==> src/rtl/anita3_phi_coincidence_trigger.sv <==
// rtl/anita3_phi_coincidence_trigger.sv - per-phi L1 stretch, L2 neighbour coincidence and trigger FSM
// Events seen while not ARMED are counted in a saturating dropped counter.
module anita3_phi_coincidence_trigger #(
  parameter int NUM_PHI = 16,
  parameter int WINDOW  = 4,
  parameter int HOLDOFF = 8
) (
  input  logic               clk250_i,
  input  logic               rst_n_i,
  input  logic [NUM_PHI-1:0] V_pol_phi_i,
  input  logic [NUM_PHI-1:0] H_pol_phi_i,
  input  logic               enable_i,
  input  logic               trig_ack_i,
  input  logic               clear_i,
  output logic               trig_valid_o,
  output logic [NUM_PHI-1:0] trig_vphi_o,
  output logic [NUM_PHI-1:0] trig_hphi_o,
  output logic [15:0]        dropped_o,
  output logic               busy_o
);

  typedef enum logic [1:0] {ST_IDLE, ST_ARMED, ST_PENDING, ST_HOLDOFF} state_t;

  localparam logic [3:0] WIN4  = 4'(WINDOW);
  localparam logic [7:0] HOLD8 = 8'(HOLDOFF);

  logic [3:0]         v_cnt_q [NUM_PHI];
  logic [3:0]         v_cnt_d [NUM_PHI];
  logic [3:0]         h_cnt_q [NUM_PHI];
  logic [3:0]         h_cnt_d [NUM_PHI];
  logic [NUM_PHI-1:0] v_s_q, v_s_d, h_s_q, h_s_d;
  logic [NUM_PHI-1:0] v_l2_q, v_l2_d, h_l2_q, h_l2_d;
  logic [NUM_PHI-1:0] vphi_q, hphi_q;
  state_t             state_q, state_d;
  logic [7:0]         hold_q, hold_d;
  logic [15:0]        dropped_q, dropped_d;
  logic               valid_q, busy_q;
  logic               event_w, capture_w;

  // A sector counts only if at least one ring neighbour is also stretched high.
  function automatic logic [NUM_PHI-1:0] l2_of(input logic [NUM_PHI-1:0] s);
    logic [NUM_PHI-1:0] r;
    r = '0;
    for (int j = 0; j < NUM_PHI; j++) begin
      r[j] = s[j] & (s[(j + 1) % NUM_PHI] | s[(j + NUM_PHI - 1) % NUM_PHI]);
    end
    return r;
  endfunction

  always_comb begin
    v_s_d = '0;
    h_s_d = '0;
    for (int j = 0; j < NUM_PHI; j++) begin
      v_cnt_d[j] = V_pol_phi_i[j] ? WIN4 : ((v_cnt_q[j] != 4'd0) ? v_cnt_q[j] - 4'd1 : 4'd0);
      h_cnt_d[j] = H_pol_phi_i[j] ? WIN4 : ((h_cnt_q[j] != 4'd0) ? h_cnt_q[j] - 4'd1 : 4'd0);
      v_s_d[j]   = (v_cnt_d[j] != 4'd0);
      h_s_d[j]   = (h_cnt_d[j] != 4'd0);
    end
    v_l2_d = l2_of(v_s_q);
    h_l2_d = l2_of(h_s_q);
  end

  assign event_w = (|v_l2_q) | (|h_l2_q);

  always_comb begin
    state_d   = state_q;
    hold_d    = hold_q;
    capture_w = 1'b0;
    case (state_q)
      ST_IDLE: begin
        if (enable_i) state_d = ST_ARMED;
      end
      ST_ARMED: begin
        if (event_w) begin
          state_d   = ST_PENDING;
          capture_w = 1'b1;
        end else if (!enable_i) begin
          state_d = ST_IDLE;
        end
      end
      ST_PENDING: begin
        if (trig_ack_i) begin
          state_d = ST_HOLDOFF;
          hold_d  = HOLD8;
        end
      end
      ST_HOLDOFF: begin
        if (hold_q <= 8'd1) begin
          state_d = enable_i ? ST_ARMED : ST_IDLE;
          hold_d  = 8'd0;
        end else begin
          hold_d = hold_q - 8'd1;
        end
      end
      default: state_d = ST_IDLE;
    endcase

    dropped_d = dropped_q;
    if (clear_i) begin
      dropped_d = 16'd0;
    end else if (event_w && (state_q != ST_ARMED) && (dropped_q != 16'hFFFF)) begin
      dropped_d = dropped_q + 16'd1;
    end
  end

  always_ff @(posedge clk250_i) begin
    if (!rst_n_i) begin
      for (int j = 0; j < NUM_PHI; j++) begin
        v_cnt_q[j] <= 4'd0;
        h_cnt_q[j] <= 4'd0;
      end
      v_s_q     <= '0;
      h_s_q     <= '0;
      v_l2_q    <= '0;
      h_l2_q    <= '0;
      vphi_q    <= '0;
      hphi_q    <= '0;
      state_q   <= ST_IDLE;
      hold_q    <= 8'd0;
      dropped_q <= 16'd0;
      valid_q   <= 1'b0;
      busy_q    <= 1'b0;
    end else begin
      for (int j = 0; j < NUM_PHI; j++) begin
        v_cnt_q[j] <= v_cnt_d[j];
        h_cnt_q[j] <= h_cnt_d[j];
      end
      v_s_q     <= v_s_d;
      h_s_q     <= h_s_d;
      v_l2_q    <= v_l2_d;
      h_l2_q    <= h_l2_d;
      if (capture_w) begin
        vphi_q <= v_l2_q;
        hphi_q <= h_l2_q;
      end
      state_q   <= state_d;
      hold_q    <= hold_d;
      dropped_q <= dropped_d;
      valid_q   <= (state_d == ST_PENDING);
      busy_q    <= (state_d == ST_PENDING) || (state_d == ST_HOLDOFF);
    end
  end

  assign trig_valid_o = valid_q;
  assign trig_vphi_o  = vphi_q;
  assign trig_hphi_o  = hphi_q;
  assign dropped_o    = dropped_q;
  assign busy_o       = busy_q;

endmodule

==> config.mk <==
export PLATFORM = ihp-sg13g2
export DESIGN_NAME = anita3_phi_coincidence_trigger
export DESIGN_NICKNAME = d
export VERILOG_FILES = /design/src/rtl/anita3_phi_coincidence_trigger.sv
export SDC_FILE = /design/constraint.sdc
export NUM_CORES = 1
export LEC_CHECK = 0
export BUFFER_PORTS_ARGS = -buffer_cell sg13g2_buf_2
export CAP_MARGIN = 20
export CORE_MARGIN = 20
export CORE_UTILIZATION = 50
export CTS_CLUSTER_DIAMETER = 50
export DETAILED_ROUTE_END_ITERATION = 12
export GPL_TIMING_DRIVEN = 1
export HOLD_SLACK_MARGIN = 0.15
export PLACE_DENSITY_LB_ADDON = 0.2
export SETUP_SLACK_MARGIN = 0.05
export SYNTH_ARGS = -nofsm -noshare
export SYNTH_HDL_FRONTEND = slang
export SYNTH_SLANG_ARGS = --single-unit
==> constraint.sdc <==
create_clock -name clk250_i -period 1.4 [get_ports clk250_i]
set_input_delay 0.14 -clock clk250_i [delete_from_list [all_inputs] [get_ports clk250_i]]
set_output_delay 0.14 -clock clk250_i [all_outputs]
set_load 0.05 [all_outputs]
==> results of run 1 <==
-- worst max-delay path, stage by stage, from the launching register on --
cell	delay, ns
dfrbpq_1	0.18
nor4_2	0.18
and4_1	0.23
a21o_2	0.17
buf_4	0.15
mux2_1	0.17
and2_1	0.08
-- cells by family after synthesis --
logic type	count (synthesis)	share of synthesized area, %
simple gates	421	17.9
flops	251	61.2
xor+xnor	1	0.0722
compound gates	195	9.17
mux	64	5.78
buf+inv	162	5.81
other cells	1	0.0361
-- worst paths after layout --
path / startpoint / end / slack, ns / cells after the start
hold / removal: hold_q[7]$_SDFFE_PN0P_ / hold_q[7]$_SDFFE_PN0P_ / 0.27 / 2
hold reg to reg: hold_q[7]$_SDFFE_PN0P_ / hold_q[7]$_SDFFE_PN0P_ / 0.27 / 2
setup reg to reg: h_l2_q[7]$_SDFF_PN0_ / trig_vphi_o[4]$_SDFFE_PN0P_ / 0.13 / 6
setup / recovery: h_l2_q[7]$_SDFF_PN0_ / trig_vphi_o[4]$_SDFFE_PN0P_ / 0.13 / 6
-- registers in the layout, indices dropped and copies added (netlist names) --
name and cells:
h_cnt_q 64, hold_q 8, trig_hphi_o 16, dropped_o 16
v_cnt_q 64, h_l2_q 16, h_s_q 16, trig_valid_o 1
trig_vphi_o 16, v_l2_q 16, state_q 2, v_s_q 16
-- per-layer routing --
| layer | vias to the layer above | part of all wire [%] | global-route usage (%) |
|---|---|---|---|
| Metal5 | - | 0.022 | 0 |
| Metal4 | 2 | 1.4 | 0 |
| Metal3 | 105 | 42 | 10.6 |
| Metal2 | 3466 | 57 | 18.6 |
| Metal1 | 4548 | - | - |
-- repair_timing --
action / 4_1_cts / 5_1_grt
endpoints found under the setup margin: 30 / 41
hold buffers: 36 / 0
endpoints found under the hold margin: 165 / 0
setup buffers: 0 / 4
pin swaps: 1 / 6
gates resized for setup: 3 / 7
-- final cells by class --
class	instances	area share, %
Sequential cell	251	48.2
Multi-Input combinational cell	681	26.1
Clock buffer	53	8.39
Timing Repair Buffer	179	7.15
Tie cell	251	7.14
Inverter	125	2.67
Clock inverter	15	0.405
-- placed cells by master (no fill, tap or decap), types with 4 or more instances in the layout --
cell           Yosys  final
a22oi_1            4      4
and2_1            40     40
nor4_2             1      4
buf_2              1     90
buf_4              2      5
inv_2              0      6
a21oi_1          100    100
buf_8              3     12
inv_1            125    132
tiehi              1    251
buf_16             4     41
a21o_1            11     11
or3_1              4      4
nand3_1           14     14
nor4_1            10      7
buf_1             27     48
nand2_1           84     84
o21ai_1           75     75
mux2_1            64     64
nand4_1            4      4
dfrbpq_1         251    251
dlygate4sd3_1      0     36
nand2b_1           6      6
nor2_1            94     94
nor3_1           150    150
-- stage by stage --
stage	hold slack, ns	power [mW]	setup slack [ns]
global placement	0.263	11.0	0.0245
CTS	0.275	18.2	0.0525
finish	0.270	18.1	0.132
floorplan	0.239	10.8	0.0973
global route	0.287	18.7	0.0297
detailed placement	0.269	11.0	0.0127
-- power by group --
| group | internal [mW] | switching, mW | total (mW) |
|---|---|---|---|
| combinational | 0.372 | 0.491 | 0.864 |
| clock | 4.91 | 2.23 | 7.14 |
| sequential | 10.0 | 0.131 | 10.1 |
| total | 15.3 | 2.85 | 18.1 |
==> impl_metrics.toml, run 1 <==
[run]
drv_cap = 0

[global_routing]
grt_overflow_total = 0
grt_pass1_wl_um = 50100
antenna_found_initial = 0
grt_max_degree = 9
grt_usage_pct = 7.09
grt_pass1_vias = 8175

[synth]
synth.yosys.warnings = 1
yosysTopAreaCellShare_pct = 61.2
synth_common_cells = "251 x dfrbpq_1, 150 x nor3_1, 125 x inv_1"
syn_inst = 1095
synthTopCellsByArea = "dfrbpq_1 61%, nor3_1 6.8%, mux2_1 5.8%, a21oi_1 4.5%, nor2_1 3.4%"
synth_area_um2 = 20100
synthFlopType = "dfrbpq_1"
yosysMostFrequentCell = "dfrbpq_1"
synth_top_area_cell = "dfrbpq_1"
yosysUniqueCellTypes = 34
syn_area_per_cell_um2 = 18.3
ys_ff_latch = 251
ys_seq_area_share_pct = 61.2

[routing]
drt_iter0_drc = 323
wl_metal2_um = 17700
dr_wl_metal4_um = 424
metal3_wirelength_um = 13100
drc = 0
wl_um = 31200
viasPerCell = 5.22
wl_per_cell_um = 20.0
dr.pass1.iters = 4
postRouteAntennaNets = 0
vias = 8121

[final_layout]
area_growth_pct = 27.0
drive_gt1_share_pct = 10.7
post-route-cell-area_um2 = 25500
fin_nets = 1572
multi_input_area_um2 = 6660
seqCellArea_um2 = 12300
fin_cells = 1555
fillers = 1925
layout.core_utilization_pct = 64.9
diodes = 0

[die]
initial_utilization_pct = 51.1
io_pins = 87
chipHeight_um = 240
die_w_um = 240
coreArea_um2 = 39300
rows = 52
tap-cell-count = 0
dieArea_um2 = 57800

[worst_setup_path]
path_class = "reg -> reg"
startpoint_type = "register"
critical_path_required_ns = 1.58
crit_fanout = 8
end_kind = "register"
cp.arrival_ns = 1.45

[sta]
rsz0062_at_grt = "true"
max_freq_mhz = 789
fin_setup_tns_ns = 0
hold_viol = 0
min_period_ns = 1.27
final_max_slew_viol_count = 0
worst_pin_slew_ns = 0.238
setup_viol = 0
slew_headroom_pct = 90.5
drv_fanout = 0
finalCritPeriodShare_pct = 90.6
finClkSkew_ns = 0.00648

[clocking]
cts.htree.levels = 3
tritoncts = "done"
numCtsBuffers = 46
path_clk_slew_ns = 0.02
clockRootBuffer = "buf_8"
clk_latency_ns = 0.30
cts_sinks = 251
clock_tree.buffer_depth = 3

[placed_design]
hpwl_um = 23400
dp_cells = 1447
dpl-instance-area_um2 = 22600
port_buffers = 86
gp_congestion = 0.487

[status]
status = "finished clean"

[min_path]
min_path_type = "reg -> reg"

[power]
power.density_nw_per_um2 = 711
p_leak_nw = 1020
irDropWorstVdd_mv = 9.06
Power figures use the tool's default switching activity.
==> run 2, diff against run 1 <==
--- a/config.mk
+++ b/config.mk
@@ -5,6 +5,7 @@
 export SDC_FILE = /design/constraint.sdc
 export NUM_CORES = 1
 export LEC_CHECK = 0
+export ABC_AREA = 1
 export BUFFER_PORTS_ARGS = -buffer_cell sg13g2_buf_2
 export CAP_MARGIN = 20
 export CORE_MARGIN = 20
==> constraint.sdc (replaced) <==
create_clock -name clk250_i -period 1.1 [get_ports clk250_i]
set_input_delay 0.11 -clock clk250_i [delete_from_list [all_inputs] [get_ports clk250_i]]
set_output_delay 0.11 -clock clk250_i [all_outputs]
set_load 0.05 [all_outputs]
==> run 2 against run 1 <==
The run now ends with negative setup slack unresolved; maximum frequency down 16%; final cell count up 10%; synthesized cell count grew 4.9%.
==> impl_metrics.toml, run 2 <==
[min_path]
whs_endpoint = "h_cnt_q[0][13]$_SDFF_PN0_"
min_path_type = "in -> reg"
min_path_cells = 3
hold_start = "rst_n_i"

[sta]
slew_headroom_pct = 90.7
hold_viol = 0
min_period_ns = 1.52
finClkSkew_ns = 0.00679
fin_setup_tns_ns = -9.79
max_freq_mhz = 659
finalCritPeriodShare_pct = 138
drv_fanout = 0
final_max_slew_viol_count = 0
rsz0062_at_grt = "true"
setup_ws_ns = -0.417
worst_pin_slew_ns = 0.234
setup_viol = 51

[worst_setup_path]
crit_buf_inv = 2
end_kind = "register"
crit_fanout = 5
cp.arrival_ns = 1.71
critical_path_required_ns = 1.29
crit_chain = "nand2_2 > nor3_2 > nand4_1 > nor3_2 > nand3_1 > nor3_2 > nand3_1 > buf_4 > nand2_2 > inv_4 > nor2_2 > nor2_2"
r2r_slack_ns = -0.42
crit_top_cell = "nor3_2"
slowest_stage = "dfrbpq_2"
timing.rr.end = "dropped_o[4]$_SDFFE_PP0P_"
path_delay_family = "simple AND/OR/NAND/NOR gates"
startpoint_type = "register"
r2r-start = "dropped_o[1]$_SDFFE_PP0P_"
rr_worst_depth = 12
slowest_delay_ns = 0.19
path_class = "reg -> reg"

[synth]
synth.yosys.warnings = 1
synth_top_area_cell = "dfrbpq_1"
syn_inst = 1149
synthFlopType = "dfrbpq_1"
synthTopCellsByArea = "dfrbpq_1 61%, a21oi_1 6.5%, nor2_1 4.7%, inv_1 4.2%, nand2_1 3.7%"
ys_seq_area_share_pct = 61.4
synth_area_um2 = 20000
yosysUniqueCellTypes = 32
syn_area_per_cell_um2 = 17.4
yosysMostFrequentCell = "dfrbpq_1"
synth_common_cells = "251 x dfrbpq_1, 155 x inv_1, 143 x a21oi_1"
ys_ff_latch = 251
yosysTopAreaCellShare_pct = 61.4

[global_routing]
antenna_found_initial = 0
grt_usage_pct = 7.46
grt_overflow_total = 0
grt_use_metal4_pct = 0
grt_pass1_wl_um = 53100
grt_max_degree = 9
grt-busiest-layer = "Metal2"
gr-usage-metal2_pct = 18.9
grtUsagemetal3_pct = 11.7
grt_pass1_vias = 8998

[final_layout]
fin_nets = 1731
reg.largest.list = "h_cnt_q: 64 flops, v_cnt_q: 64 flops"
final_cell_mix = "251 x tiehi, 242 x dfrbpq_1, 157 x inv_1"
diodes = 0
post-route-cell-area_um2 = 27100
drive_gt1_share_pct = 14.9
multi_input_area_um2 = 6810
layout_commonest_cell = "tiehi"
seqCellArea_um2 = 12300
area_growth_pct = 35.2
fillers = 1830

[power]
irDropWorstVdd_mv = 15.9
power.density_nw_per_um2 = 901
p_leak_nw = 942

[die]
coreArea_um2 = 39200
tap-cell-count = 0
rows = 52
die_w_um = 240
dieArea_um2 = 57700
io_pins = 87
initial_utilization_pct = 51.0
chipHeight_um = 240

[placed_design]
gp_congestion = 0.498
hpwl_um = 24200
dpl-instance-area_um2 = 23500
port_buffers = 86

[clocking]
clock_tree.buffer_depth = 3
cts_sinks = 251
cts.htree.levels = 3
clk_latency_ns = 0.30
tritoncts = "done"
clockRootBuffer = "buf_8"
path_clk_slew_ns = 0.02
numCtsBuffers = 46

[routing]
wl_per_cell_um = 19.2
wl_um = 33000
dr_wl_metal4_um = 479
dr.pass1.iters = 5
wl_metal2_um = 18400
metal3_wirelength_um = 14100
vias = 8741
viasPerCell = 5.10
drc = 0
postRouteAntennaNets = 0
drt_iter0_drc = 347

[run]
drv_cap = 0

[status]
status = "complete, but fails checks"
violations = "negative setup slack"
[run 2: changes by cell type in the layout (fill, tap and decap cells not counted), sizes merged, moves of 21 or more]
cell	before	now
buf	196	298
nor3	152	55
mux2	64	0
a21oi	102	144
nor2	94	136
nor4	11	45
nand3b	2	34
inv	140	171
o21ai	75	46
xnor2	1	27
and2	40	15
nand2	84	105
[run 2: kinds of logic after synthesis]
family / synth area share [%]
AOI/OAI and AO/OA: 9.19
xor gates and xnor gates: 2.83
DFF: 61.4
other: 0.0362
buffers and inverters: 5.81
and+or+nand+nor: 20.8
[run 2: worst max-delay path by stage]
stage                              startpoint                    endpoint  depth (start not counted)
finish              dropped_o[1]$_SDFFE_PP0P_   dropped_o[4]$_SDFFE_PP0P_                         12
global route        dropped_o[0]$_SDFFE_PP0P_   dropped_o[4]$_SDFFE_PP0P_                         12
CTS                 dropped_o[1]$_SDFFE_PP0P_   dropped_o[7]$_SDFFE_PP0P_                         12
global placement    dropped_o[2]$_SDFFE_PP0P_  dropped_o[14]$_SDFFE_PP0P_                         10
detailed placement  dropped_o[1]$_SDFFE_PP0P_  dropped_o[14]$_SDFFE_PP0P_                         10
floorplan           dropped_o[1]$_SDFFE_PP0P_   dropped_o[5]$_SDFFE_PP0P_                         11
[run 2: what timing repair did]
item | 4_1_cts | 5_1_grt
setup endpoints to repair | 53 | 81
hold buffers | 37 | 0
endpoints found under the hold margin | 174 | 0
gates resized for setup | 48 | 36
setup buffers | 24 | 10
gates cloned | 0 | 0
pin swaps | 28 | 35
[run 2: per-layer routing]
metal,up-vias,part of all wire [%]
Metal1,4843,-
Metal2,3796,56
Metal3,99,43
Metal4,3,1.5
Metal5,-,0.049
[run 2: tightest hold or removal path: stages]
cell and delay (ns):
buf_2 0.06, inv_1 0.16, nor4_1 0.10
[run 2: through the flow]
stage	std cells	power (mW)	setup WS (ns)	hold slack, ns	util [%]
3_3_place_gp	1581	15.0	-0.328	0.255	59.8
4_1_cts	1708	24.4	-0.353	0.167	68.4
3_5_place_dp	1581	15.0	-0.382	0.256	59.8
6_report	1713	24.4	-0.417	0.178	69.0
2_1_floorplan	1399	14.4	-0.473	0.166	-
5_1_grt	1713	25.1	-0.520	0.196	69.0
[run 2: layout make-up]
class	count	area share, %
clock inverters	14	0.368
repair buffers	282	11.2
clock buffers	53	7.91
tie cells	251	6.72
multi-input cells	705	25.1
flip-flops and latches	251	45.4
inverters	157	3.21
[run 2: power breakdown]
part | total [mW] | switching [mW] | internal [mW]
logic | 1.99 | 1.18 | 0.811
registers | 13.2 | 0.206 | 13.0
clock network | 9.17 | 2.91 | 6.25
total | 24.4 | 4.30 | 20.1
